`config.mk`:
```
export PLATFORM = asap7
export DESIGN_NAME = pn_seq_gen_flat
export DESIGN_NICKNAME = d
export VERILOG_FILES = /design/src/rtl/pn_seq_gen_if.sv /design/src/rtl/pn_seq_gen.sv /design/src/flat_wrapper.sv
export SDC_FILE = /design/constraint.sdc
export NUM_CORES = 1
export LEC_CHECK = 0
export BUFFER_PORTS_ARGS = -buffer_cell BUFx4_ASAP7_75t_R
export CORE_MARGIN = 3
export CORE_UTILIZATION = 42
export CORNER = WC
export DETAILED_ROUTE_END_ITERATION = 6
export GPL_TIMING_DRIVEN = 0
export PLACE_DENSITY_LB_ADDON = 0.3
export SLEW_MARGIN = 20
export SYNTH_ARGS = -nofsm -noshare
export SYNTH_HDL_FRONTEND = slang
export SYNTH_SLANG_ARGS = --single-unit
```
`constraint.sdc`:
```
# times in ps, capacitances in fF
create_clock -name clk -period 465 [get_ports clk]
set_clock_uncertainty 20 [all_clocks]
set_input_delay 46.5 -clock clk [delete_from_list [all_inputs] [get_ports clk]]
set_output_delay 46.5 -clock clk [all_outputs]
set_load 0.5 [all_outputs]
```
`src/rtl/pn_seq_gen_if.sv`:
```
// Chip-generator control and output bundle between the transmit controller
// (master) and the PN sequence generator (slave).
interface pn_seq_gen_if #(
   parameter int WIDTH = 4,
   parameter int DIV_W = 16
);
   logic             en;
   logic [DIV_W-1:0] chip_div;
   logic             load;
   logic [WIDTH-1:0] seed_in;
   logic             m_out;
   logic [WIDTH-1:0] state_out;
   logic             chip_tick;
   logic             period_start;
   logic             lockup;

   modport master (
      output en, chip_div, load, seed_in,
      input  m_out, state_out, chip_tick, period_start, lockup
   );

   modport slave (
      input  en, chip_div, load, seed_in,
      output m_out, state_out, chip_tick, period_start, lockup
   );
endinterface

```
`src/rtl/pn_seq_gen.sv`:
```
// Fibonacci-LFSR PN chip generator with a clock-enable chip-rate divider,
// seed reload, period-start marker and all-zero lock-up recovery.
module pn_seq_gen #(
   parameter int               WIDTH     = 4,
   parameter logic [WIDTH-1:0] TAPS      = 4'b1001,
   parameter logic [WIDTH-1:0] INIT_SEED = 4'b0001,
   parameter int               DIV_W     = 16
) (
   input  logic        clk,
   input  logic        rst,
   pn_seq_gen_if.slave pn
);

   function automatic logic parity(input logic [WIDTH-1:0] v);
      return ^v;
   endfunction

   logic [WIDTH-1:0] state_r;
   logic [WIDTH-1:0] seed_r;
   logic [DIV_W-1:0] cnt_r;
   logic             chip_tick_r;
   logic             period_start_r;
   logic             lockup_r;

   logic             fb_s;
   logic [WIDTH-1:0] next_s;
   logic             advance_s;

   // Next LFSR state and chip-boundary decision
   always_comb begin
      fb_s      = 1'b0;
      next_s    = state_r;
      advance_s = 1'b0;
      fb_s      = parity(state_r & TAPS);
      next_s    = {fb_s, state_r[WIDTH-1:1]};
      if (pn.en && (cnt_r >= pn.chip_div)) begin
         advance_s = 1'b1;
      end else begin
         advance_s = 1'b0;
      end
   end

   // Divider, LFSR state, active seed and per-chip pulses
   always_ff @(posedge clk or negedge rst) begin
      if (!rst) begin
         state_r        <= INIT_SEED;
         seed_r         <= INIT_SEED;
         cnt_r          <= {DIV_W{1'b0}};
         chip_tick_r    <= 1'b0;
         period_start_r <= 1'b0;
         lockup_r       <= 1'b0;
      end else begin
         chip_tick_r    <= 1'b0;
         period_start_r <= 1'b0;
         lockup_r       <= 1'b0;
         if (pn.load) begin
            cnt_r          <= {DIV_W{1'b0}};
            chip_tick_r    <= 1'b1;
            period_start_r <= 1'b1;
            // An all-zero seed would freeze the register, so fall back
            if (pn.seed_in == {WIDTH{1'b0}}) begin
               seed_r   <= INIT_SEED;
               state_r  <= INIT_SEED;
               lockup_r <= 1'b1;
            end else begin
               seed_r  <= pn.seed_in;
               state_r <= pn.seed_in;
            end
         end else if (advance_s) begin
            cnt_r       <= {DIV_W{1'b0}};
            chip_tick_r <= 1'b1;
            if (next_s == {WIDTH{1'b0}}) begin
               state_r        <= seed_r;
               lockup_r       <= 1'b1;
               period_start_r <= 1'b1;
            end else begin
               state_r        <= next_s;
               period_start_r <= (next_s == seed_r);
            end
         end else if (pn.en) begin
            cnt_r <= cnt_r + DIV_W'(1);
         end else begin
            cnt_r <= cnt_r;
         end
      end
   end

   assign pn.m_out        = state_r[0];
   assign pn.state_out    = state_r;
   assign pn.chip_tick    = chip_tick_r;
   assign pn.period_start = period_start_r;
   assign pn.lockup       = lockup_r;

endmodule

```
`src/flat_wrapper.sv`:
```
// flat-port wrapper written by rule: the top's interface ports become plain ports
module pn_seq_gen_flat 
#(
   parameter int               WIDTH     = 4,
   parameter logic [WIDTH-1:0] TAPS      = 4'b1001,
   parameter logic [WIDTH-1:0] INIT_SEED = 4'b0001,
   parameter int               DIV_W     = 16
)
  (clk, rst, pn_en, pn_chip_div, pn_load, pn_seed_in, pn_m_out, pn_state_out, pn_chip_tick, pn_period_start, pn_lockup);
  pn_seq_gen_if #(.WIDTH(WIDTH), .DIV_W(DIV_W)) pn_i ();
  input  logic clk;
  input  logic rst;
  input wire logic [$bits(pn_i.en)-1:0] pn_en;
  input wire logic [$bits(pn_i.chip_div)-1:0] pn_chip_div;
  input wire logic [$bits(pn_i.load)-1:0] pn_load;
  input wire logic [$bits(pn_i.seed_in)-1:0] pn_seed_in;
  output wire logic [$bits(pn_i.m_out)-1:0] pn_m_out;
  output wire logic [$bits(pn_i.state_out)-1:0] pn_state_out;
  output wire logic [$bits(pn_i.chip_tick)-1:0] pn_chip_tick;
  output wire logic [$bits(pn_i.period_start)-1:0] pn_period_start;
  output wire logic [$bits(pn_i.lockup)-1:0] pn_lockup;
  assign pn_i.en = pn_en;
  assign pn_i.chip_div = pn_chip_div;
  assign pn_i.load = pn_load;
  assign pn_i.seed_in = pn_seed_in;
  assign pn_m_out = pn_i.m_out;
  assign pn_state_out = pn_i.state_out;
  assign pn_chip_tick = pn_i.chip_tick;
  assign pn_period_start = pn_i.period_start;
  assign pn_lockup = pn_i.lockup;
  pn_seq_gen #(.WIDTH(WIDTH), .TAPS(TAPS), .INIT_SEED(INIT_SEED), .DIV_W(DIV_W)) u_core (.clk(clk), .rst(rst), .pn(pn_i));
endmodule
```
==> results of run 1 <==
## per-stage QoR
| stage | total power [uW] | util |
|---|---|---|
| floorplan | 60.9 | - |
| global placement | 71.6 | 0.546 |
| detailed placement | 71.7 | 0.546 |
| CTS | 94.8 | 0.590 |
| global route | 98.5 | 0.600 |
| finish | 94.4 | 0.600 |
## repair_timing
item | 4_1_cts | 5_1_grt
resized for setup | 5 | 3
setup buffers | 23 | 6
hold buffers | 6 | 0
setup endpoints to repair | 19 | 23
endpoints found under the hold margin | 34 | 0
cloned | 1 | 0
pin swaps | 13 | 7
## placed cells by master, fill, tap and decap left out, types with 2 or more instances in the layout
| cell | instances |
|---|---|
| AND2x2 | 9 |
| AND3x1 | 11 |
| AND4x1 | 3 |
| AO21x1 | 8 |
| AOI21x1 | 5 |
| BUFx2 | 32 |
| BUFx3 | 12 |
| BUFx4 | 30 |
| BUFx6f | 4 |
| DFFASRHQNx1 | 27 |
| INVx1 | 17 |
| MAJx2 | 3 |
| NAND2x1 | 7 |
| NOR2x1 | 5 |
| OA211x2 | 6 |
| OA21x2 | 3 |
| OA22x2 | 2 |
| OAI21x1 | 10 |
| OAI22x1 | 2 |
| OR2x2 | 9 |
| OR3x1 | 3 |
| OR4x1 | 10 |
| OR5x1 | 3 |
| TIEHIx1 | 27 |
| XNOR2x2 | 9 |
| XOR2x2 | 12 |
## cells by family after synthesis
group / share of synthesized area
and+or+nand+nor: 0.230
AOI/OAI and AO/OA: 0.172
DFF: 0.396
buffers and inverters: 0.0547
xor gates and xnor gates: 0.130
adders and majority gates: 0.0152
other: 0.00169
## sequential cells by signal, indices dropped and copies added, names as in the netlist
| name | flops |
|---|---|
| u_core.cnt_r | 16 |
| u_core.pn.state_out | 4 |
| u_core.pn.period_start | 1 |
| u_core.seed_r | 4 |
| u_core.pn.chip_tick | 1 |
| u_core.pn.lockup | 1 |
## worst max-delay path by stage
stage and endpoint:
2_1_floorplan u_core.cnt_r[13]$_DFFE_PN0P_, 3_3_place_gp u_core.cnt_r[13]$_DFFE_PN0P_, 3_5_place_dp u_core.cnt_r[13]$_DFFE_PN0P_, 4_1_cts u_core.cnt_r[13]$_DFFE_PN0P_, 5_1_grt u_core.cnt_r[13]$_DFFE_PN0P_, 6_report u_core.cnt_r[13]$_DFFE_PN0P_
## per-layer routing
metal / wire length, um / vias up / GRT usage
M2: 204 / 1044 / 0.0726
M4: 48 / 25 / 0.0153
M5: 33 / 0 / 0.0147
M7: 0 / - / 0
M3: 246 / 84 / 0.0625
M1: - / 781 / -
M6: 0 / 0 / 0
## layout make-up
| class | instances | share of cell area |
|---|---|---|
| repair buffers | 66 | 0.167 |
| well taps | 56 | 0.0463 |
| inverters | 17 | 0.0211 |
| clock buffers | 4 | 0.00826 |
| multi-input cells | 126 | 0.410 |
| tie cells | 27 | 0.0335 |
| flip-flops and latches | 27 | 0.290 |
| plain buffers | 8 | 0.0240 |
## worst max-delay path, stage by stage (launching register included)
cell	delay, ps
DFFASRHQNx1	110
OR2x2	46
OR5x1	80
OR4x1	70
OR4x1	77
XOR2x2	56
AND2x2	28
## report_power, final
part,switching (uW),internal [uW]
Combinational,12.4,18.9
Clock,15.0,6.85
Sequential,2.99,37.9
Total,30.4,63.6
==> impl_metrics.csv, run 1 <==
group,metric,value,unit
worst_setup_path,reg2reg_slack,-48,ps
clocking,htreeDepth,1,
worst_setup_path,timing.rr.start,"u_core.cnt_r[1]$_DFFE_PN0P_",
finish,fin_area,35.3,um^2
min_path,worstHoldPathCells,4,
die,initial_core_util,0.439,
detailed_routing,routed_via_density,5.84,
detailed_routing,totalWireLength,532,um
finish,n_fill_cell,318,
synthesis,synth_top_area_frac,0.396,
die,rows,28,
synthesis,yosysWarnings,1,
synthesis,yosysUniqueCellTypes,30,
synthesis,synth.most_common_cell,"DFFASRHQNx1",
placed_design,hpwl,401,um
job,maxCapViolCount,0,
timing,hold_ws,5.45,ps
synthesis,syn_avg_cell_area,0.144,um^2
timing,fin_crit,513,ps
finish,finalNonFillerCells,331,
clocking,cts.sinks,27,
timing,final.period_utilization,1.10,
timing,final-hold-violation-count,0,
placed_design,pre_cts_slack,-86.5,ps
run_status,outcome,"finished, violations left",
timing,tightest_slew,183,ps
global_route,grt_pass1_vias,1838,
global_route,grt_pass1_wl,849,um
clocking,clockBufferDepth,2,
synthesis,ys_top_cells_by_area,"DFFASRHQNx1, XOR2x2, XNOR2x2, OAI21x1, OR4x1",
power_and_ir_drop,ir_drop,0.000933,V
timing,rsz0062_at_grt,"yes",
timing,max_slew_margin,0.429,
detailed_routing,ant_nets,0,
die,core-area,58.8,um^2
timing,setup_viol,18,
detailed_routing,vias,1934,
clocking,numCtsBuffers,3,
timing,drv_slew,0,
die,io_pins,32,
placed_design,dpl.cell_count,291,
synthesis,syn-cell-area,25.8,um^2
power_and_ir_drop,pwr_density_cell,2680,mW/mm^2
timing,fin_setup_tns,-306,ps
placed_design,port_buffers,30,
placed_design,place_area,32.1,um^2
min_path,hold_path_end,"u_core.pn.state_out[2]$_DFFE_PN0P_",
worst_setup_path,ff2ff_path_depth,6,
clocking,clk_pin_slew,66,ps
finish,syn2layout_area_growth,36.6,%
clocking,tritoncts,"built",
detailed_routing,drtPass1Iterations,4,
worst_setup_path,cp.required,495,ps
worst_setup_path,rr_endpoint,"u_core.cnt_r[13]$_DFFE_PN0P_",
synthesis,synth_ff_type,"DFFASRHQNx1",
synthesis,yosysTopAreaCell,"DFFASRHQNx1",
worst_setup_path,end_kind,"flop",
clocking,worstSkewPairLatency,75,ps
finish,ff_latch_area,10.2,um^2
finish,diodes,0,
power_and_ir_drop,leakage,0.397,uW
finish,final_nets,300,
placed_design,gp_congestion,0.518,
timing,max_freq,1.95,GHz
detailed_routing,remaining_drc_errors,0,
synthesis,netlist_instances,179,
synthesis,yosys_register_bits,27,
worst_setup_path,setup.worst_path.class,"flop to flop",
synthesis,yosysSeqAreaShare,0.396,
run_status,violations,"negative setup slack",
worst_setup_path,arrival,542,ps
worst_setup_path,startpoint_type,"flop",
global_route,grt_util_all_layers,0.0338,
die,die_y,13.8,um
min_path,min-delay-path-class,"input pin to flop",
die,die_area,192,um^2
timing,setup_slack,-47.7,ps
global_route,grt.overflow.total,0,
die,fp.dieW,13.8,um
finish,multi_input_area,14.5,um^2
worst_setup_path,crit_path_max_fanout,4,
finish,drive_above_1_share,0.491,
clocking,root_buffer,"BUFx2",
synthesis,synthTopCellsByCount,"DFFASRHQNx1, INVx1, XOR2x2, AND3x1",
synthesis,synthArstFlopShare,1.00,
min_path,hp-start,"pn_load",
worst_setup_path,critPathLaunch,"u_core.cnt_r[1]$_DFFE_PN0P_",
global_route,grt_start_max_net_pins,28,
detailed_routing,drt_iter0_drc,31,
detailed_routing,routedWlPerCell,1.61,um
No activity file was read; power rests on OpenSTA's default activity.
==> inputs of run 2 (changes only) <==
- CELL_PAD_IN_SITES_DETAIL_PLACEMENT: default -> 1
- CELL_PAD_IN_SITES_GLOBAL_PLACEMENT: default -> 1
- CORE_UTILIZATION: 42 -> 41
==> run 2 against run 1 <==
The run still ends with negative setup slack unresolved. Largest cell class unchanged. Worst hold slack hardly changed. Clock power grew 5%. Register-to-register slack improved by 6 ps. Sequential power about the same. Critical path depth unchanged. Sequential share of layout area decreased by 0.76 points.
==> impl_metrics.csv, run 2 (synthesis results as in run 1) <==
group,metric,value,unit
placed_design,dpl.cell_count,291,
worst_setup_path,arrival,538,ps
global_route,grt_util_all_layers,0.0384,
power_and_ir_drop,leakage,0.420,uW
run_status,outcome,"finished, violations left",
detailed_routing,dr_wl_m4,44,um
worst_setup_path,crit_family,"simple AND/OR/NAND/NOR gates",
finish,final_cell_mix,"BUFx2, BUFx4, DFFASRHQNx1, TIEHIx1, INVx1",
finish,mostFrequentLayoutCell,"BUFx2",
worst_setup_path,path_cells,"OR2x2 > OR5x1 > OR4x1 > OR4x1 > XOR2x2 > AND2x2",
timing,max_slew_margin,0.412,
timing,final.period_utilization,1.09,
die,die_y,13.9,um
global_route,grt_start_max_net_pins,28,
finish,fin_util,0.608,
clocking,worstSkewPairLatency,78,ps
die,fp.dieW,13.9,um
clocking,root_buffer,"BUFx2",
finish,ff_latch_area,10.2,um^2
power_and_ir_drop,ir_drop,0.000989,V
finish,n_fill_cell,464,
worst_setup_path,critPathMaxStageDelay,111,ps
global_route,grt.overflow.total,0,
detailed_routing,totalWireLength,620,um
timing,tightest_slew,188,ps
job,maxCapViolCount,0,
power_and_ir_drop,pwr_density_cell,2660,mW/mm^2
detailed_routing,routed_via_density,5.83,
worst_setup_path,worst_path_max_delay_cell,"DFFASRHQNx1",
detailed_routing,remaining_drc_errors,0,
power_and_ir_drop,p_total,96.5,uW
timing,hold_ws,5.43,ps
worst_setup_path,cp_common_cell,"OR4x1",
timing,fin_setup_tns,-315,ps
die,die_area,194,um^2
run_status,violations,"negative setup slack",
detailed_routing,ant_nets,0,
worst_setup_path,cp.required,496,ps
global_route,grt_pass1_wl,969,um
detailed_routing,vias,1989,
timing,max_freq,1.97,GHz
detailed_routing,drt_iter0_drc,39,
detailed_routing,m2_length,266,um
finish,final_nets,310,
min_path,min-delay-path-class,"input pin to flop",
finish,drive_above_1_share,0.512,
die,io_pins,32,
clocking,cts.sinks,27,
clocking,numCtsBuffers,3,
die,rows,28,
worst_setup_path,startpoint_type,"flop",
placed_design,hpwl,437,um
finish,top_register,"u_core.cnt_r",
finish,finalNonFillerCells,341,
clocking,htreeDepth,1,
timing,drv_slew,0,
detailed_routing,routedWlPerCell,1.82,um
timing,final-hold-violation-count,0,
timing,rsz0062_at_grt,"yes",
worst_setup_path,end_kind,"flop",
worst_setup_path,critical_path_buf_inv_count,0,
timing,fin_crit,507,ps
timing,setup_slack,-42.0,ps
finish,largest_reg_flops,16,
die,core-area,59.6,um^2
detailed_routing,route.m3.wl,278,um
clocking,clk_pin_slew,74,ps
die,initial_core_util,0.433,
detailed_routing,drtPass1Iterations,2,
clocking,clockBufferDepth,2,
placed_design,port_buffers,30,
clocking,tritoncts,"built",
finish,diodes,0,
worst_setup_path,setup.worst_path.class,"flop to flop",
placed_design,gp_congestion,0.543,
timing,setup_viol,20,
global_route,grt_pass1_vias,1961,
worst_setup_path,crit_path_max_fanout,3,
finish,syn2layout_area_growth,40.2,%
finish,multi_input_area,14.5,um^2
-- run 2: cell types whose count changed in the layout (fill, tap and decap cells not counted), sizes merged --
cell	before	now
BUF	78	88
-- run 2: timing repair --
action	4_1_cts	5_1_grt
pin swaps	14	7
gates resized for setup	8	5
setup endpoints to repair	18	23
setup buffers	29	11
gates cloned	1	0
endpoints found under the hold margin	34	0
hold buffers	6	0
-- run 2: through the flow --
stage	setup WS (ps)	cell area, um^2
finish	-42.0	36.2
global route	-50.6	36.2
detailed placement	-85.8	32.1
CTS	-36.4	35.4
global placement	-84.7	32.1
floorplan	-63.9	27.4
-- run 2: worst min-delay path: stages --
cell and delay [ps]:
BUFx2 21, BUFx6f 29, OR4x1 28, OAI21x1 11
-- run 2: path summary, 6_finish.rpt --
path / from / to / slack (ps) / cells after the start
hold / removal: pn_load / u_core.pn.state_out[2]$_DFFE_PN0P_ / 5 / 4
setup reg to reg: u_core.cnt_r[1]$_DFFE_PN0P_ / u_core.cnt_r[13]$_DFFE_PN0P_ / -42 / 6
hold reg to reg: u_core.seed_r[0]$_DFFE_PN1P_ / u_core.seed_r[0]$_DFFE_PN1P_ / 75 / 1
max in group asynchronous: rst / u_core.pn.state_out[0]$_DFFE_PN1P_ / 309 / 3
setup / recovery: u_core.cnt_r[1]$_DFFE_PN0P_ / u_core.cnt_r[13]$_DFFE_PN0P_ / -42 / 6
min in group asynchronous: rst / u_core.cnt_r[1]$_DFFE_PN0P_ / 24 / 3
-- run 2: cell type report --
cell class                      instances  share of cell area
Multi-Input combinational cell        126               0.399
Sequential cell                        27               0.282
Timing Repair Buffer                   76               0.188
Tap cell                               56              0.0451
Tie cell                               27              0.0326
Buffer                                  8              0.0233
Inverter                               17              0.0217
Clock buffer                            4             0.00805
-- run 2: where the power goes --
group	internal, uW	switching (uW)
sequential	37.9	3.01
combinational	19.3	12.7
clock	6.86	16.2
total	64.1	32.0
-- run 2: per-layer routing --
layer / share of wire / global-route usage / vias to the layer above
M1: - / - / 801
M2: 0.43 / 0.0898 / 1086
M3: 0.45 / 0.0693 / 75
M4: 0.071 / 0.0124 / 27
M5: 0.050 / 0.0155 / 0
M6: 0 / 0 / 0
M7: 0 / 0 / -
==> inputs of run 3 (changes only) <==
- PLACE_DENSITY_LB_ADDON: 0.3 -> 0.2
==> run 3 against run 2 <==
The flow still finishes with violations (negative setup slack). Critical path type unchanged. Largest cell class unchanged. Register-to-register slack worse by 3 ps. Cell count shrank 6.7%. Largest power group unchanged. First-iteration DRC count grew 28%.
==> impl_metrics.csv, run 3 (synthesis results as in run 1) <==
group,metric,value,unit
placed_design,port_buffers,30,
finish,mostFrequentLayoutCell,"BUFx4",
detailed_routing,ant_nets,0,
die,rows,28,
worst_setup_path,end_kind,"flop",
power_and_ir_drop,leakage,0.375,uW
detailed_routing,remaining_drc_errors,0,
worst_setup_path,cp.required,506,ps
timing,fin_crit,510,ps
timing,max_slew_margin,0.415,
worst_setup_path,path_cells,"OR2x2 > OR5x1 > OR4x1 > OR4x1 > XOR2x2 > AND2x2",
clocking,worstSkewPairLatency,77,ps
timing,max_freq,1.96,GHz
timing,rsz0062_at_grt,"yes",
timing,setup_slack,-45.1,ps
worst_setup_path,crit_path_max_fanout,4,
clocking,numCtsBuffers,3,
job,maxCapViolCount,0,
finish,syn2layout_area_growth,33.1,%
finish,finalNonFillerCells,318,
worst_setup_path,reg2reg_slack,-45,ps
global_route,grt_pass1_wl,907,um
timing,hold_ws,6.97,ps
clocking,clk_pin_slew,72,ps
worst_setup_path,cp_common_cell,"OR4x1",
clocking,clockBufferDepth,2,
detailed_routing,vias,1899,
detailed_routing,routedWlPerCell,1.81,um
timing,setup_viol,23,
run_status,outcome,"finished, violations left",
die,initial_core_util,0.433,
min_path,min-delay-path-class,"input pin to flop",
timing,final-hold-violation-count,0,
finish,diodes,0,
clocking,tritoncts,"built",
worst_setup_path,rr_endpoint,"u_core.cnt_r[13]$_DFFE_PN0P_",
die,fp.dieW,13.9,um
die,die_area,194,um^2
placed_design,pre_cts_slack,-87.7,ps
global_route,grt.overflow.total,0,
power_and_ir_drop,ir_drop,0.00116,V
timing,tightest_slew,187,ps
finish,top_register,"u_core.cnt_r",
detailed_routing,totalWireLength,577,um
placed_design,gp_congestion,0.550,
worst_setup_path,setup.worst_path.class,"flop to flop",
worst_setup_path,critical_path_buf_inv_count,0,
detailed_routing,drtPass1Iterations,4,
detailed_routing,drt_iter0_drc,50,
worst_setup_path,ff2ff_path_depth,6,
clocking,htreeDepth,1,
min_path,hp-start,"pn_load",
min_path,hold_path_end,"u_core.pn.state_out[2]$_DFFE_PN0P_",
timing,final.period_utilization,1.10,
die,io_pins,32,
worst_setup_path,critPathMaxStageDelay,117,ps
finish,final_nets,287,
die,die_y,13.9,um
placed_design,dpl.cell_count,291,
worst_setup_path,timing.rr.start,"u_core.cnt_r[4]$_DFFE_PN0P_",
finish,final_cell_mix,"BUFx4, DFFASRHQNx1, TIEHIx1",
timing,drv_slew,0,
placed_design,hpwl,443,um
worst_setup_path,startpoint_type,"flop",
die,core-area,59.6,um^2
power_and_ir_drop,pwr_density_cell,2780,mW/mm^2
global_route,grt_pass1_vias,1773,
worst_setup_path,worst_path_max_delay_cell,"DFFASRHQNx1",
finish,largest_reg_flops,16,
detailed_routing,routed_via_density,5.97,
global_route,grt_util_all_layers,0.0358,
timing,fin_setup_tns,-650,ps
worst_setup_path,crit_family,"simple AND/OR/NAND/NOR gates",
clocking,root_buffer,"BUFx2",
run_status,violations,"negative setup slack",
finish,drive_above_1_share,0.466,
min_path,worstHoldPathCells,4,
worst_setup_path,arrival,551,ps
clocking,cts.sinks,27,
global_route,grt_start_max_net_pins,28,
==> run 3: cell types whose count changed in the layout (fill, tap and decap cells not counted) <==
cell / delta
INVx1: +1
BUFx2: -14
INVx4: -1
BUFx3: -9
==> run 3: power by group <==
group | leakage (uW) | total [uW] | switching (uW) | internal, uW
Combinational | 0.315 | 31.9 | 12.6 | 19.0
Sequential | 0.0560 | 41.0 | 3.00 | 37.9
Clock | 0.00377 | 22.9 | 16.0 | 6.86
==> run 3: worst register-to-register path: cells and delay by family (launching register included) <==
family	cells	stage delay [ps]
xor gates and xnor gates	1	56
and+or+nand+nor	5	302
DFF	1	117
==> run 3: metrics by stage <==
step	total power, uW	utilization	area (um^2)
after global routing	99.5	0.577	34.4
after floorplan	60.9	-	27.4
after detailed placement	72.0	0.538	32.1
after CTS	96.2	0.572	34.1
after global placement	71.7	0.538	32.1
final	95.7	0.577	34.4
==> run 3: metal layers <==
| metal | share of wire | routed length (um) | vias up | GRT usage |
|---|---|---|---|---|
| M2 | 0.44 | 252 | 1062 | 0.0833 |
| M6 | 0 | 0 | 0 | 0 |
| M1 | - | - | 755 | - |
| M7 | 0 | 0 | - | 0 |
| M4 | 0.066 | 38 | 21 | 0.0122 |
| M3 | 0.47 | 269 | 61 | 0.0673 |
| M5 | 0.029 | 17 | 0 | 0.0107 |
==> run 3: area by class of cell <==
| type | count | area [um^2] |
|---|---|---|
| fillers | 447 | 25.2 |
| tie cells | 27 | 1.18 |
| clock buffers | 4 | 0.292 |
| plain buffers | 8 | 0.773 |
| flip-flops and latches | 27 | 10.2 |
| inverters | 17 | 0.744 |
| well taps | 56 | 1.63 |
| multi-input cells | 126 | 14.5 |
| repair buffers | 53 | 5.06 |
==> run 3: repair_timing <==
item,4_1_cts,5_1_grt
pin swaps,7,4
endpoints found under the setup margin,20,23
gates cloned,1,0
setup buffers,14,2
hold buffers,6,0
resized for setup,2,0
endpoints found under the hold margin,34,0
==> run 3: how the worst max path moves through the flow <==
stage | slack [ps] | cells after the start | startpoint | end
floorplan | -64 | 6 | u_core.cnt_r[3]$_DFFE_PN0P_ | u_core.cnt_r[13]$_DFFE_PN0P_
global placement | -86 | 6 | u_core.cnt_r[3]$_DFFE_PN0P_ | u_core.cnt_r[13]$_DFFE_PN0P_
detailed placement | -88 | 6 | u_core.cnt_r[3]$_DFFE_PN0P_ | u_core.cnt_r[13]$_DFFE_PN0P_
CTS | -49 | 6 | u_core.cnt_r[4]$_DFFE_PN0P_ | u_core.cnt_r[13]$_DFFE_PN0P_
global route | -59 | 6 | u_core.cnt_r[4]$_DFFE_PN0P_ | u_core.cnt_r[13]$_DFFE_PN0P_
finish | -45 | 6 | u_core.cnt_r[4]$_DFFE_PN0P_ | u_core.cnt_r[13]$_DFFE_PN0P_
